==> src/rtl/msg_loader_if.sv <==
// Byte-stream handshake into msg_loader: valid/data/last from the source, ready back from the loader.
interface msg_loader_if #(
    parameter int unsigned SYMBOL_WIDTH = 8
);
    logic                    in_valid;
    logic [SYMBOL_WIDTH-1:0] in_data;
    logic                    in_last;
    logic                    regop_in_ready;

    modport master (
        output in_valid,
        output in_data,
        output in_last,
        input  regop_in_ready
    );

    modport slave (
        input  in_valid,
        input  in_data,
        input  in_last,
        output regop_in_ready
    );
endinterface

==> src/rtl/msg_loader.sv <==
// Writes an incoming byte stream into the message SRAM, then hands the SRAM to gen_padded with a
// go pulse and the message length, holding off new input until gen_padded reports completion.
module msg_loader #(
    parameter int unsigned MAX_MESSAGE_LENGTH = 55,
    parameter int unsigned SYMBOL_WIDTH       = 8,
    parameter int unsigned ADDR_WIDTH         = $clog2(MAX_MESSAGE_LENGTH)
) (
    input  logic                    clock,
    input  logic                    reset,
    msg_loader_if.slave             in_if,
    input  logic                    pad_rdy,
    output logic                    regop_msg_mem_en,
    output logic                    regop_msg_mem_write,
    output logic [ADDR_WIDTH-1:0]   regop_msg_mem_addr,
    output logic [SYMBOL_WIDTH-1:0] regop_msg_mem_wdata,
    output logic                    regop_mem_own,
    output logic                    regop_main_go,
    output logic [ADDR_WIDTH-1:0]   regop_msg_len,
    output logic                    regop_overflow
);

    localparam logic [2:0] StIdle  = 3'd0;
    localparam logic [2:0] StLoad  = 3'd1;
    localparam logic [2:0] StDrain = 3'd2;
    localparam logic [2:0] StGo    = 3'd3;
    localparam logic [2:0] StWait  = 3'd4;

    localparam logic [ADDR_WIDTH-1:0] MaxLen = ADDR_WIDTH'(MAX_MESSAGE_LENGTH);
    localparam logic [ADDR_WIDTH-1:0] One    = ADDR_WIDTH'(1);

    logic [2:0]              state_q, state_d;
    logic [ADDR_WIDTH-1:0]   count_q, count_d;
    logic                    in_ready_q, in_ready_d;
    logic                    mem_en_q, mem_en_d;
    logic                    write_q, write_d;
    logic [ADDR_WIDTH-1:0]   addr_q, addr_d;
    logic [SYMBOL_WIDTH-1:0] wdata_q, wdata_d;
    logic                    mem_own_q, mem_own_d;
    logic                    main_go_q, main_go_d;
    logic [ADDR_WIDTH-1:0]   msg_len_q, msg_len_d;
    logic                    overflow_q, overflow_d;
    logic                    accept;

    assign accept = in_if.in_valid & in_ready_q;

    always_comb begin
        state_d    = state_q;
        count_d    = count_q;
        in_ready_d = in_ready_q;
        mem_en_d   = 1'b0;
        write_d    = 1'b0;
        addr_d     = addr_q;
        wdata_d    = wdata_q;
        mem_own_d  = mem_own_q;
        main_go_d  = 1'b0;
        msg_len_d  = msg_len_q;
        overflow_d = overflow_q;

        case (state_q)
            StIdle: begin
                in_ready_d = 1'b1;
                mem_own_d  = 1'b1;
                if (accept) begin
                    overflow_d = 1'b0;
                    mem_en_d   = 1'b1;
                    write_d    = 1'b1;
                    addr_d     = '0;
                    wdata_d    = in_if.in_data;
                    count_d    = One;
                    if (in_if.in_last) begin
                        msg_len_d  = One;
                        in_ready_d = 1'b0;
                        state_d    = StGo;
                    end else begin
                        state_d = StLoad;
                    end
                end
            end
            StLoad: begin
                if (accept) begin
                    if (count_q < MaxLen) begin
                        mem_en_d = 1'b1;
                        write_d  = 1'b1;
                        addr_d   = count_q;
                        wdata_d  = in_if.in_data;
                        count_d  = count_q + One;
                        if (in_if.in_last) begin
                            msg_len_d  = count_q + One;
                            in_ready_d = 1'b0;
                            state_d    = StGo;
                        end
                    end else begin
                        // SRAM is full: drop the byte and swallow the rest of the message.
                        overflow_d = 1'b1;
                        state_d    = in_if.in_last ? StIdle : StDrain;
                    end
                end
            end
            StDrain: begin
                in_ready_d = 1'b1;
                if (accept && in_if.in_last) begin
                    state_d = StIdle;
                end
            end
            StGo: begin
                // Final write already issued last cycle, so the SRAM can be released now.
                in_ready_d = 1'b0;
                mem_own_d  = 1'b0;
                main_go_d  = 1'b1;
                state_d    = StWait;
            end
            StWait: begin
                in_ready_d = 1'b0;
                mem_own_d  = 1'b0;
                if (pad_rdy) begin
                    in_ready_d = 1'b1;
                    mem_own_d  = 1'b1;
                    state_d    = StIdle;
                end
            end
            default: begin
                state_d = StIdle;
            end
        endcase
    end

    always_ff @(posedge clock or negedge reset) begin
        if (!reset) begin
            state_q    <= StIdle;
            count_q    <= '0;
            in_ready_q <= 1'b0;
            mem_en_q   <= 1'b0;
            write_q    <= 1'b0;
            addr_q     <= '0;
            wdata_q    <= '0;
            mem_own_q  <= 1'b1;
            main_go_q  <= 1'b0;
            msg_len_q  <= '0;
            overflow_q <= 1'b0;
        end else begin
            state_q    <= state_d;
            count_q    <= count_d;
            in_ready_q <= in_ready_d;
            mem_en_q   <= mem_en_d;
            write_q    <= write_d;
            addr_q     <= addr_d;
            wdata_q    <= wdata_d;
            mem_own_q  <= mem_own_d;
            main_go_q  <= main_go_d;
            msg_len_q  <= msg_len_d;
            overflow_q <= overflow_d;
        end
    end

    assign in_if.regop_in_ready = in_ready_q;
    assign regop_msg_mem_en     = mem_en_q;
    assign regop_msg_mem_write  = write_q;
    assign regop_msg_mem_addr   = addr_q;
    assign regop_msg_mem_wdata  = wdata_q;
    assign regop_mem_own        = mem_own_q;
    assign regop_main_go        = main_go_q;
    assign regop_msg_len        = msg_len_q;
    assign regop_overflow       = overflow_q;

endmodule

==> src/flat_wrapper.sv <==
// flat-port wrapper written by rule: the top's interface ports become plain ports
module msg_loader_flat 
#(
    parameter int unsigned MAX_MESSAGE_LENGTH = 55,
    parameter int unsigned SYMBOL_WIDTH       = 8,
    parameter int unsigned ADDR_WIDTH         = $clog2(MAX_MESSAGE_LENGTH)
)
  (clock, reset, pad_rdy, regop_msg_mem_en, regop_msg_mem_write, regop_msg_mem_addr, regop_msg_mem_wdata, regop_mem_own, regop_main_go, regop_msg_len, regop_overflow, in_if_in_valid, in_if_in_data, in_if_in_last, in_if_regop_in_ready);
  msg_loader_if #(.SYMBOL_WIDTH(SYMBOL_WIDTH)) in_if_i ();
  input  logic clock;
  input  logic reset;
  input  logic pad_rdy;
  output logic regop_msg_mem_en;
  output logic regop_msg_mem_write;
  output logic [ADDR_WIDTH-1:0] regop_msg_mem_addr;
  output logic [SYMBOL_WIDTH-1:0] regop_msg_mem_wdata;
  output logic regop_mem_own;
  output logic regop_main_go;
  output logic [ADDR_WIDTH-1:0] regop_msg_len;
  output logic regop_overflow;
  input wire logic [$bits(in_if_i.in_valid)-1:0] in_if_in_valid;
  input wire logic [$bits(in_if_i.in_data)-1:0] in_if_in_data;
  input wire logic [$bits(in_if_i.in_last)-1:0] in_if_in_last;
  output wire logic [$bits(in_if_i.regop_in_ready)-1:0] in_if_regop_in_ready;
  assign in_if_i.in_valid = in_if_in_valid;
  assign in_if_i.in_data = in_if_in_data;
  assign in_if_i.in_last = in_if_in_last;
  assign in_if_regop_in_ready = in_if_i.regop_in_ready;
  msg_loader #(.MAX_MESSAGE_LENGTH(MAX_MESSAGE_LENGTH), .SYMBOL_WIDTH(SYMBOL_WIDTH), .ADDR_WIDTH(ADDR_WIDTH)) u_core (.clock(clock), .reset(reset), .in_if(in_if_i), .pad_rdy(pad_rdy), .regop_msg_mem_en(regop_msg_mem_en), .regop_msg_mem_write(regop_msg_mem_write), .regop_msg_mem_addr(regop_msg_mem_addr), .regop_msg_mem_wdata(regop_msg_mem_wdata), .regop_mem_own(regop_mem_own), .regop_main_go(regop_main_go), .regop_msg_len(regop_msg_len), .regop_overflow(regop_overflow));
endmodule
==> config.mk <==
export PLATFORM = ihp-sg13g2
export DESIGN_NAME = msg_loader_flat
export DESIGN_NICKNAME = d
export VERILOG_FILES = /design/src/rtl/msg_loader_if.sv /design/src/rtl/msg_loader.sv /design/src/flat_wrapper.sv
export SDC_FILE = /design/constraint.sdc
export NUM_CORES = 1
export LEC_CHECK = 0
export BUFFER_PORTS_ARGS = -buffer_cell sg13g2_buf_2
export CAP_MARGIN = 20
export CORE_ASPECT_RATIO = 0.7
export CORE_MARGIN = 22
export CORE_UTILIZATION = 45
export CTS_CLUSTER_DIAMETER = 60
export DETAILED_ROUTE_END_ITERATION = 7
export MAX_ROUTING_LAYER = Metal4
export PLACE_DENSITY_LB_ADDON = 0.15
export SLEW_MARGIN = 20
export SYNTH_ARGS = -nofsm -noshare
export SYNTH_HDL_FRONTEND = slang
export SYNTH_SLANG_ARGS = --single-unit
==> constraint.sdc <==
create_clock -name clock -period 2.53 [get_ports clock]
set_input_delay 0.253 -clock clock [delete_from_list [all_inputs] [get_ports clock]]
set_output_delay 0.253 -clock clock [all_outputs]
set_load 0.01 [all_outputs]
# Word-level counts from Yosys, hierarchy flattened
# Index checks and enable logic that the tools add are counted.
op_classes:
  n_reduce_logical: 10
  n_lt_le_gt_ge: 1
  mux: 44
  n_addsub: 1
  n_eq_ne: 13
  bitwise: 1
ops:
  columns: ["cell", "n"]
  rows:
  - ["two-way mux 6 bit", 11]
  - ["case mux 6 bit (2 select lines)", 3]
  - ["two-way mux 8 bit", 3]
  - ["two-way mux 3 bit", 6]
  - ["case mux 8 bit (2 select lines)", 1]
  - ["case mux 3 bit (5 select lines)", 1]
  - ["two-way mux 1 bit", 13]
  - ["AND reduction 4 bit", 3]
  - ["!= test 2 x 1 -> 1 bit (second input constant)", 4]
  - ["!= test 2 bit (second input constant)", 4]
  - ["adder 6 x 1 -> 6 bit (second input constant)", 1]
  - ["== test 3 x 2 -> 1 bit (second input constant)", 2]
  - ["< comparator 6 bit (second input constant)", 1]
  - ["AND reduction 6 bit", 1]
  - ["case mux 1 bit (5 select lines)", 1]
  - ["AND reduction 5 bit", 1]
  - ["nonzero test 5 bit", 1]
  - ["two-way mux 2 bit", 2]
  - ["case mux 1 bit (2 select lines)", 2]
  - ["== test 3 x 1 -> 1 bit (second input constant)", 1]
  - ["== test 3 bit (second input constant)", 1]
  - ["logical NOT 3 bit", 1]
  - ["!= test 3 bit (second input constant)", 1]
  - ["case mux 1 bit (3 select lines)", 1]
  - ["other kinds (4)", 4]
totals:
  regBits: 34
  wordCells: 80
  inputBits: 13
  out_inout_bits: 26

# Depth between registers and ports, before layout
# Gate-level depths: netlist (run 1).
logic_depth:
  word_depth: 5
  depth_mapped: 7
  depth_no_buf: 5

# Least setup slack after synthesis (run 1)
# No wires, ideal clock.
synth_path:
  path_type: "register to register"
  start: "reg u_core.count_q[1]"
  end: "reg u_core.wdata_q[2], in the netlist u_core.regop_msg_mem_wdata[2]"
  path_buffers: 2
  arrival_ns: 1.100
  stages_incl_launch_ff: 8
  t_required_ns: 2.413
  setup_time_ns: 0.117
  slack_ns: 1.313
  period_less_slack_ns: 1.217
  path_cell_list: "dfrbpq_1 -> nand3_1 -> a21o_1 -> buf_4 -> o21ai_1 -> inv_2 -> buf_8 -> mux2_1"
synth_via:
  elab_chain_len: 3
synth_rtl:
  columns: ["element", "line_no", "rtl"]
  rows:
  - ["start: declaration", "msg_loader.sv:32", "logic [ADDR_WIDTH-1:0] count_q, count_d;"]
  - ["start signal: assignment", "msg_loader.sv:142", "count_q <= count_d;"]
  - ["< comparator 6 bit", "msg_loader.sv:81", "if (count_q < MaxLen) begin"]
  - ["!= test 2 x 1 -> 1 bit (no line)", null, null]
  - ["AND reduction 4 bit (no line)", null, null]
  - ["end signal: assignment", "msg_loader.sv:147", "wdata_q <= wdata_d;"]
  - ["end: declaration", "msg_loader.sv:37", "logic [SYMBOL_WIDTH-1:0] wdata_q, wdata_d;"]
# Every way passes these cells.
# A chain may end at the register's enable or synchronous reset.

# Final worst setup path (run 1)
# Ends and elaborated chain as after synthesis.

==> impl_metrics.csv, run 1 <==
group,metric,value,unit
floorplan,core,6230,µm²
floorplan,num_tap_cells,0,
clock_tree,ctsResizeCount,0,
detailed_routing,avgViaCountPerCell,6.08,
yosys,ys_types,30,
floorplan,io_pins,39,
yosys,syn_area_per_cell,18.0,µm²
power,ir_drop,6.88,mV
detailed_routing,metal3_length,2.89,mm
yosys,ys_ff_latch,34,
clock_tree,cts_buffer_depth,2,
clock_tree,post-cts-setup-buffers,0,
finish,drive_gt1_share,23.1,%
sta,fmax,0.687,GHz
clock_tree,ctsHtreeMaxLevel,3,
setup_path,start_kind,"register",
sta,drv_fanout,0,
sta,fin_crit_sh,57.5,%
sta,max_slew.worst_pin.slew,0.326,ns
sta,slew_viol_final,0,
yosys,syn_area,2980,µm²
floorplan,die-area,15800,µm²
sta,period_needed,1.46,ns
sta,setup_viol,0,
global_route,grt_pass1_wl,9.22,mm
sta,rsz0062_at_grt,"no",
detailed_routing,drtIter0Drc,47,
sta,holdWs,0.220,ns
setup_path,worst_setup_path_end_kind,"register",
global_route,grtUsagemetal4,0.0299,%
yosys,ys_warn_count,1,
setup_path,crit_type,"register to register",
power,p_leak,187,nW
finish,final_common_cell,"buf_2",
detailed_routing,wl,5.74,mm
floorplan,start_util,47.8,%
job,drv_cap,0,
placement,portBuffers,38,
global_route,grt_max_degree,9,
clock_tree,cts-root-buf,"buf_4",
clock_tree,clkLatencyLatePin,0.22,ns
floorplan,die_w,141,µm
detailed_routing,vias,1344,
sta,skew,0.00415,ns
yosys,syn_nets,178,
global_route,gr-total-overflow,0,
finish,diodes,0,
global_route,grt.busiest_layer,"Metal2",
min_path,worstHoldPathType,"primary input to register",
clock_tree,clock_sinks,34,
detailed_routing,wirelength_metal2,2.80,mm
setup_path,crit_fanout,7,
finish,most-common-layout-cells,"buf_2 (38), dfrbpq_1 (34), inv_1 (19)",
finish,syn2layout_area_growth,16.8,%
global_route,grt_pass1_vias,1545,
finish,multi_input_area,1130,µm²
power,power_density,518,nW/µm²
finish,n_fill_cell,346,
detailed_routing,drt-pass1-iter-count,4,
clock_tree,cts_hold_buf,0,
finish,nNetsFinal,230,
sta,setup_tns,0,ns
detailed_routing,routedWlPerCell,26.0,µm
yosys,ys_seq_area_share,55.9,%
clock_tree,cts_tree,"done",
global_route,grt_usage,7.46,%
detailed_routing,ant_nets,0,
placement,hpwl,4.42,mm
run_status,outcome,"finished, final reports clean",
global_route,metal2_usage,12.0,%
floorplan,rows,17,
setup_path,critPathArrivalTime,1.56,ns
floorplan,die_h,112,µm
sta,slew_headroom,87.0,%
detailed_routing,wl_metal4,49,µm
clock_tree,path_clk_slew,0.04,ns
finish,seq_area,1670,µm²
global_route,use_metal3,9.63,%
yosys,syn-instance-count,165,
sta,final_hold_viol_count,0,
clock_tree,cts_buffers,9,
placement,gp_congestion,0.631,
global_route,grt_antenna_before_repair,0,
setup_path,crit_required,2.63,ns
detailed_routing,drc,0,
power,total_power,0.00180,W
## worst paths after layout
kind                                       start                       endpoint  slack [ns]  cells after the start
max in group asynchronous                  reset        u_core.regop_msg_len[2]        1.72                      3
hold / removal                  in_if_in_data[0]  u_core.regop_msg_mem_wdata[0]        0.22                      2
hold reg to reg            u_core.regop_overflow          u_core.regop_overflow        0.29                      2
setup reg to reg               u_core.count_q[1]  u_core.regop_msg_mem_wdata[2]        1.07                      6
min in group asynchronous                  reset  u_core.regop_msg_mem_wdata[0]        0.27                      1
setup / recovery               u_core.count_q[1]  u_core.regop_msg_mem_wdata[2]        1.07                      6
## through the flow
step | cell area [µm²] | util, % | std cells | setup slack (ns)
floorplan | 2980 | - | 165 | 1.31
detailed placement | 3310 | 53.2 | 206 | 1.10
CTS | 3480 | 55.8 | 221 | 1.09
finish | 3480 | 55.8 | 221 | 1.07
global route | 3480 | 55.8 | 221 | 0.965
global placement | 3310 | 53.2 | 206 | 1.16
## registers in the layout (all words and copies together), names as in the netlist
register,flops
u_core.regop_msg_mem_write,1
u_core.in_if.regop_in_ready,1
u_core.regop_mem_own,1
u_core.regop_msg_mem_addr,6
u_core.state_q,3
u_core.count_q,6
u_core.regop_main_go,1
u_core.regop_overflow,1
u_core.regop_msg_len,6
u_core.regop_msg_mem_wdata,8
## Yosys cell counts
master     n  area, µm²
a21o_1     8        102
a21oi_1   18        163
a221oi_1   1       14.5
a22oi_1    3       32.5
and2_1     3       27.2
and3_1     2       25.4
and4_1     1       14.5
buf_1      7       50.8
buf_4      2       29.0
buf_8      1       23.6
dfrbpq_1  34       1670
inv_1     13       70.8
inv_2      1       7.26
mux2_1     8        145
nand2_1    8       58.1
nand2_2    1       10.9
nand2b_1   2       18.1
nand3_1    7       63.5
nand3b_1   1       12.7
nand4_1    4       43.5
nor2_1     5       36.3
nor2_2     1       10.9
nor2b_1    1       9.07
nor3_1     8       72.6
nor3_2     1       16.3
nor4_1     5       54.4
o21ai_1   13        118
or2_1      1       9.07
or4_1      1       14.5
xnor2_1    4       58.1
## routing by layer
| metal | vias up | part of all wire, % |
|---|---|---|
| Metal2 | 616 | 49 |
| Metal4 | 0 | 0.85 |
| Metal5 | - | 0 |
| Metal1 | 715 | - |
| Metal3 | 13 | 50 |
## critical path, cell delays in order (launching register included)
cell and delay, ns:
dfrbpq_1 0.26, nand3_1 0.21, a21o_1 0.18, o21ai_1 0.20, inv_2 0.14, buf_1 0.17
mux2_1 0.16
## kinds of logic (layout without fill, tap and decap cells)
group	count (synthesis)	in the layout	synth area share (%)
DFF	34	34	55.9
xor gates and xnor gates	4	4	1.95
and+or+nand+nor	52	52	16.7
muxes	8	8	4.88
buffers and inverters	24	80	6.09
AOI/OAI and AO/OA	43	43	14.4
## area by class of cell
type,instances,share of cell area [%]
inverters,14,2.24
clock buffers,9,3.76
clock inverters,6,0.939
repair buffers,51,12.6
multi-input cells,107,32.5
flip-flops and latches,34,47.9
## report_power, final
group          switching [W]  total (W)  internal (W)
Combinational       0.000273   0.000492      0.000219
Clock               0.000130   0.000267      0.000137
Sequential         0.0000748    0.00104      0.000966
Total               0.000477    0.00180       0.00132
No activity file was read; power rests on OpenSTA's default activity.
==> run 2, diff against run 1 <==
==> constraint.sdc (replaced) <==
create_clock -name clock -period 1.3 [get_ports clock]
set_input_delay 0.13 -clock clock [delete_from_list [all_inputs] [get_ports clock]]
set_output_delay 0.13 -clock clock [all_outputs]
set_load 0.01 [all_outputs]
==> impl_metrics.csv, run 2 (synthesis gave the netlist of run 1 again) <==
group,metric,value,unit
run_status,outcome,"finished, final reports clean",
power,total_power,0.00351,W
clock_tree,ctsResizeCount,0,
power,switching_share,26.3,%
global_route,grt_antenna_before_repair,0,
finish,drive_gt1_share,22.9,%
clock_tree,ctsHtreeMaxLevel,3,
sta,period_needed,1.19,ns
power,p_int,0.00258,W
clock_tree,cts_buffer_depth,2,
setup_path,crit_type,"register to register",
global_route,gr-total-overflow,0,
finish,nNetsFinal,236,
placement,gp_congestion,0.634,
sta,rsz0062_at_grt,"no",
power,ir_drop,5.24,mV
clock_tree,cts_hold_buf,0,
placement,placed_cells,212,
detailed_routing,wirelength_metal2,2.93,mm
finish,largest_register_ffs,8,
sta,slew_viol_final,0,
sta,drv_fanout,0,
global_route,grt_max_degree,9,
global_route,grt_pass1_vias,1499,
clock_tree,path_clk_slew,0.04,ns
detailed_routing,wl_metal4,120,µm
floorplan,num_tap_cells,0,
setup_path,worst_setup_path_end_kind,"register",
detailed_routing,avgViaCountPerCell,6.22,
min_path,worstHoldPathType,"primary input to register",
placement,hpwl,4.62,mm
clock_tree,cts_tree,"done",
sta,slew_headroom,90.5,%
finish,syn2layout_area_growth,18.4,%
sta,fin_crit_sh,91.6,%
detailed_routing,vias,1411,
setup_path,start_kind,"register",
floorplan,core,6230,µm²
detailed_routing,drt-pass1-iter-count,4,
power,clkPwrFrac,14.5,%
job,drv_cap,0,
clock_tree,cts-root-buf,"buf_4",
sta,setup_tns,0,ns
sta,max_slew.worst_pin.slew,0.238,ns
finish,fin_area,3530,µm²
sta,fmax,0.839,GHz
floorplan,die-area,15800,µm²
floorplan,die_h,112,µm
detailed_routing,drtIter0Drc,103,
power,combPwrFrac,27.2,%
clock_tree,cts_buffers,9,
detailed_routing,drc,0,
clock_tree,clkLatencyLatePin,0.22,ns
floorplan,start_util,47.8,%
sta,setup_viol,0,
clock_tree,post-cts-setup-buffers,0,
finish,instances_no_fill,227,
power,power_density,995,nW/µm²
detailed_routing,wl,5.78,mm
power,power.switching,0.000924,W
global_route,grt_pass1_wl,9.30,mm
detailed_routing,metal3_length,2.74,mm
setup_path,critPathArrivalTime,1.29,ns
placement,portBuffers,38,
finish,final_core_utilization,56.6,%
floorplan,io_pins,39,
finish,diodes,0,
finish,most-common-layout-cells,"buf_2 (38), dfrbpq_1 (34), inv_1 (19), buf_1 (19), a21oi_1 (17)",
floorplan,rows,17,
power,p_leak,187,nW
sta,final_hold_viol_count,0,
floorplan,die_w,141,µm
detailed_routing,routedWlPerCell,25.5,µm
global_route,grt_usage,7.46,%
setup_path,crit_required,1.40,ns
power,seqPwrFrac,58.3,%
sta,skew,0.00253,ns
finish,final_common_cell,"buf_2",
detailed_routing,ant_nets,0,
clock_tree,clock_sinks,34,
setup_path,crit_fanout,8,
placement,dpl_cell_area,3360,µm²
[run 2: cell types whose count changed in the layout (fill, tap and decap cells not counted), sizes merged]
| cell | previous run | this run |
|---|---|---|
| buf | 60 | 66 |
[run 2: through the flow]
step,hold slack [ns],worst slack [ns]
2_1_floorplan,0.227,0.0827
3_3_place_gp,0.283,0.103
5_1_grt,0.0767,0.00713
3_5_place_dp,0.282,0.0881
6_report,0.102,0.109
4_1_cts,0.0889,0.0776
[run 2: power by group through the flow]
stage	combinational, W	clock [W]	sequential (W)
after floorplan	0.000580	0	0.00206
after global placement	0.000935	0	0.00205
after detailed placement	0.000966	0	0.00206
after CTS	0.000968	0.000528	0.00205
after global routing	0.00106	0.000569	0.00208
final	0.000956	0.000509	0.00204
[run 2: path summary, 6_finish.rpt]
check                                           start                             to  slack, ns  cells past startpoint
worst max-delay path                u_core.count_q[4]  u_core.regop_msg_mem_wdata[2]       0.11                      6
worst min-delay path                 in_if_in_data[7]  u_core.regop_msg_mem_wdata[7]       0.10                      2
worst max register to register      u_core.count_q[4]  u_core.regop_msg_mem_wdata[2]       0.11                      6
worst min register to register  u_core.regop_overflow          u_core.regop_overflow       0.30                      2
max in group asynchronous                       reset           u_core.regop_main_go       0.85                      2
min in group asynchronous                       reset          u_core.regop_overflow       0.14                      1
[run 2: per-layer routing]
metal | track usage (%) | part of all wire [%] | vias up
Metal1 | - | - | 729
Metal2 | 13.2 | 51 | 647
Metal3 | 8.75 | 47 | 35
Metal4 | 0 | 2.1 | 0
Metal5 | - | 0 | -
[run 2: area by class of cell]
class                      instances  area [µm²]
sequential                        34        1670
clock buffer                       9         131
timing repair buffer              57         483
fill                             343        2710
inverter                          14        78.0
clock inverter                     6        32.7
multi-input combinational        107        1140
[run 2: critical path, stage by stage, from the launching register on]
cell and delay (ns):
dfrbpq_1 0.26, nand2_1 0.14, a21o_1 0.16, o21ai_1 0.16, inv_2 0.05, buf_1 0.14
mux2_1 0.16
==> run 3, diff against run 2 <==
==> constraint.sdc (replaced) <==
create_clock -name clock -period 1.1 [get_ports clock]
set_input_delay 0.11 -clock clock [delete_from_list [all_inputs] [get_ports clock]]
set_output_delay 0.11 -clock clock [all_outputs]
set_load 0.01 [all_outputs]
==> impl_metrics.csv, run 3 (synthesis gave the netlist of run 1 again) <==
group,metric,value,unit
min_path,worstHoldPathType,"primary input to register",
power,power_density,1160,nW/µm²
finish,most-common-layout-cells,"buf_2 (47), dfrbpq_1 (29), buf_1 (20)",
placement,hpwl,4.61,mm
detailed_routing,drtIter0Drc,118,
global_route,grt_pass1_vias,1525,
sta,final.setup.worst_slack,0.00557,ns
clock_tree,cts-root-buf,"buf_4",
clock_tree,cts_buffers,9,
finish,largest_register_ffs,8,
detailed_routing,wl,6.05,mm
finish,diodes,0,
setup_path,start_kind,"register",
finish,nNetsFinal,248,
sta,final_hold_viol_count,0,
power,ir_drop,6.74,mV
setup_path,crit_fanout,7,
run_status,outcome,"finished, final reports clean",
placement,place_ws,0.0150,ns
sta,period_needed,1.09,ns
floorplan,rows,17,
floorplan,start_util,47.8,%
clock_tree,ctsHtreeMaxLevel,3,
power,p_leak,179,nW
clock_tree,clock_sinks,34,
finish,final_common_cell,"buf_2",
clock_tree,cts_buffer_depth,2,
setup_path,worst_setup_path_end_kind,"register",
global_route,grt_usage,7.47,%
detailed_routing,routedWlPerCell,25.3,µm
sta,drv_fanout,0,
sta,setup_viol,0,
placement,gp_congestion,0.637,
global_route,gr-total-overflow,0,
setup_path,crit_type,"register to register",
detailed_routing,avgViaCountPerCell,6.20,
sta,max_slew.worst_pin.slew,0.243,ns
floorplan,die_w,141,µm
sta,fmax,0.914,GHz
floorplan,die_h,112,µm
placement,portBuffers,38,
global_route,grt_pass1_wl,9.45,mm
clock_tree,cts_tree,"done",
global_route,grt_max_degree,9,
setup_path,critPathArrivalTime,1.20,ns
sta,fin_crit_sh,99.5,%
detailed_routing,drt-pass1-iter-count,4,
job,drv_cap,0,
clock_tree,path_clk_slew,0.04,ns
sta,slew_viol_final,0,
sta,skew,0.00316,ns
finish,n_fill_cell,338,
detailed_routing,vias,1481,
clock_tree,clkLatencyLatePin,0.22,ns
floorplan,num_tap_cells,0,
finish,drive_gt1_share,30.1,%
floorplan,io_pins,39,
floorplan,die-area,15800,µm²
detailed_routing,ant_nets,0,
setup_path,crit_required,1.20,ns
sta,setup_tns,0,ns
finish,syn2layout_area_growth,23.3,%
detailed_routing,drc,0,
global_route,grt_antenna_before_repair,0,
floorplan,core,6230,µm²
sta,slew_headroom,90.3,%
## run 3: changes by cell type in the layout (fill, tap and decap cells not counted)
cell	before	now
nor4_1	5	4
nand2_2	1	2
and2_1	3	2
inv_1	19	18
inv_2	1	2
dfrbpq_2	0	5
nor4_2	0	1
and2_2	0	1
buf_4	9	11
buf_2	38	47
nand2_1	8	7
buf_1	19	20
dfrbpq_1	34	29
## run 3: worst max-delay path, cell delays in order, from the launching register on
cell and delay (ns):
dfrbpq_2 0.22, nand3_1 0.12, a21o_1 0.17, o21ai_1 0.16
buf_1 0.12, buf_1 0.09, a21o_1 0.11
## run 3: final timing paths
path | slack (ns) | cells after the start | endpoint | startpoint
min in group asynchronous | 0.12 | 1 | u_core.regop_msg_mem_addr[1] | reset
hold / removal | 0.08 | 2 | u_core.regop_msg_mem_wdata[7] | in_if_in_data[7]
setup reg to reg | 0.006 | 6 | u_core.regop_msg_mem_addr[0] | u_core.count_q[1]
hold reg to reg | 0.29 | 2 | u_core.regop_overflow | u_core.regop_overflow
setup / recovery | 0.006 | 6 | u_core.regop_msg_mem_addr[0] | u_core.count_q[1]
max in group asynchronous | 0.67 | 2 | u_core.regop_mem_own | reset
## run 3: what timing repair did
| item | CTS | global route |
|---|---|---|
| endpoints found under the setup margin | 0 | 26 |
| hold buffers | 0 | 0 |
| resized for setup | 0 | 14 |
| setup buffers | 0 | 5 |
## run 3: final cells by class
cell class                      instances  area (µm²)  share of cell area (%)
Clock inverter                          6        32.7                   0.890
Sequential cell                        34        1670                    45.6
Clock buffer                            9         131                    3.56
Multi-Input combinational cell        107        1150                    31.4
Inverter                               14        79.8                    2.17
Timing Repair Buffer                   69         601                    16.4
## run 3: per-stage QoR
step,total power (W),util [%],cell area (µm²),cells,hold slack [ns]
floorplan,0.00313,-,2980,165,0.207
global placement,0.00359,54.9,3420,219,0.285
detailed placement,0.00361,54.9,3420,219,0.283
CTS,0.00424,57.5,3580,234,0.0643
global route,0.00451,58.9,3670,239,0.0559
finish,0.00427,58.9,3670,239,0.0784
## run 3: layer usage
metal | GRT usage [%] | vias to the layer above | wire length (µm)
Metal5 | - | - | 0
Metal4 | 0 | 0 | 254
Metal3 | 8.97 | 63 | 2740
Metal2 | 13.0 | 667 | 3050
Metal1 | - | 751 | -
## run 3: report_power, final
group	internal (W)	switching, W
Sequential	0.00224	0.000187
Clock	0.000316	0.000295
Combinational	0.000583	0.000656
Total	0.00314	0.00114
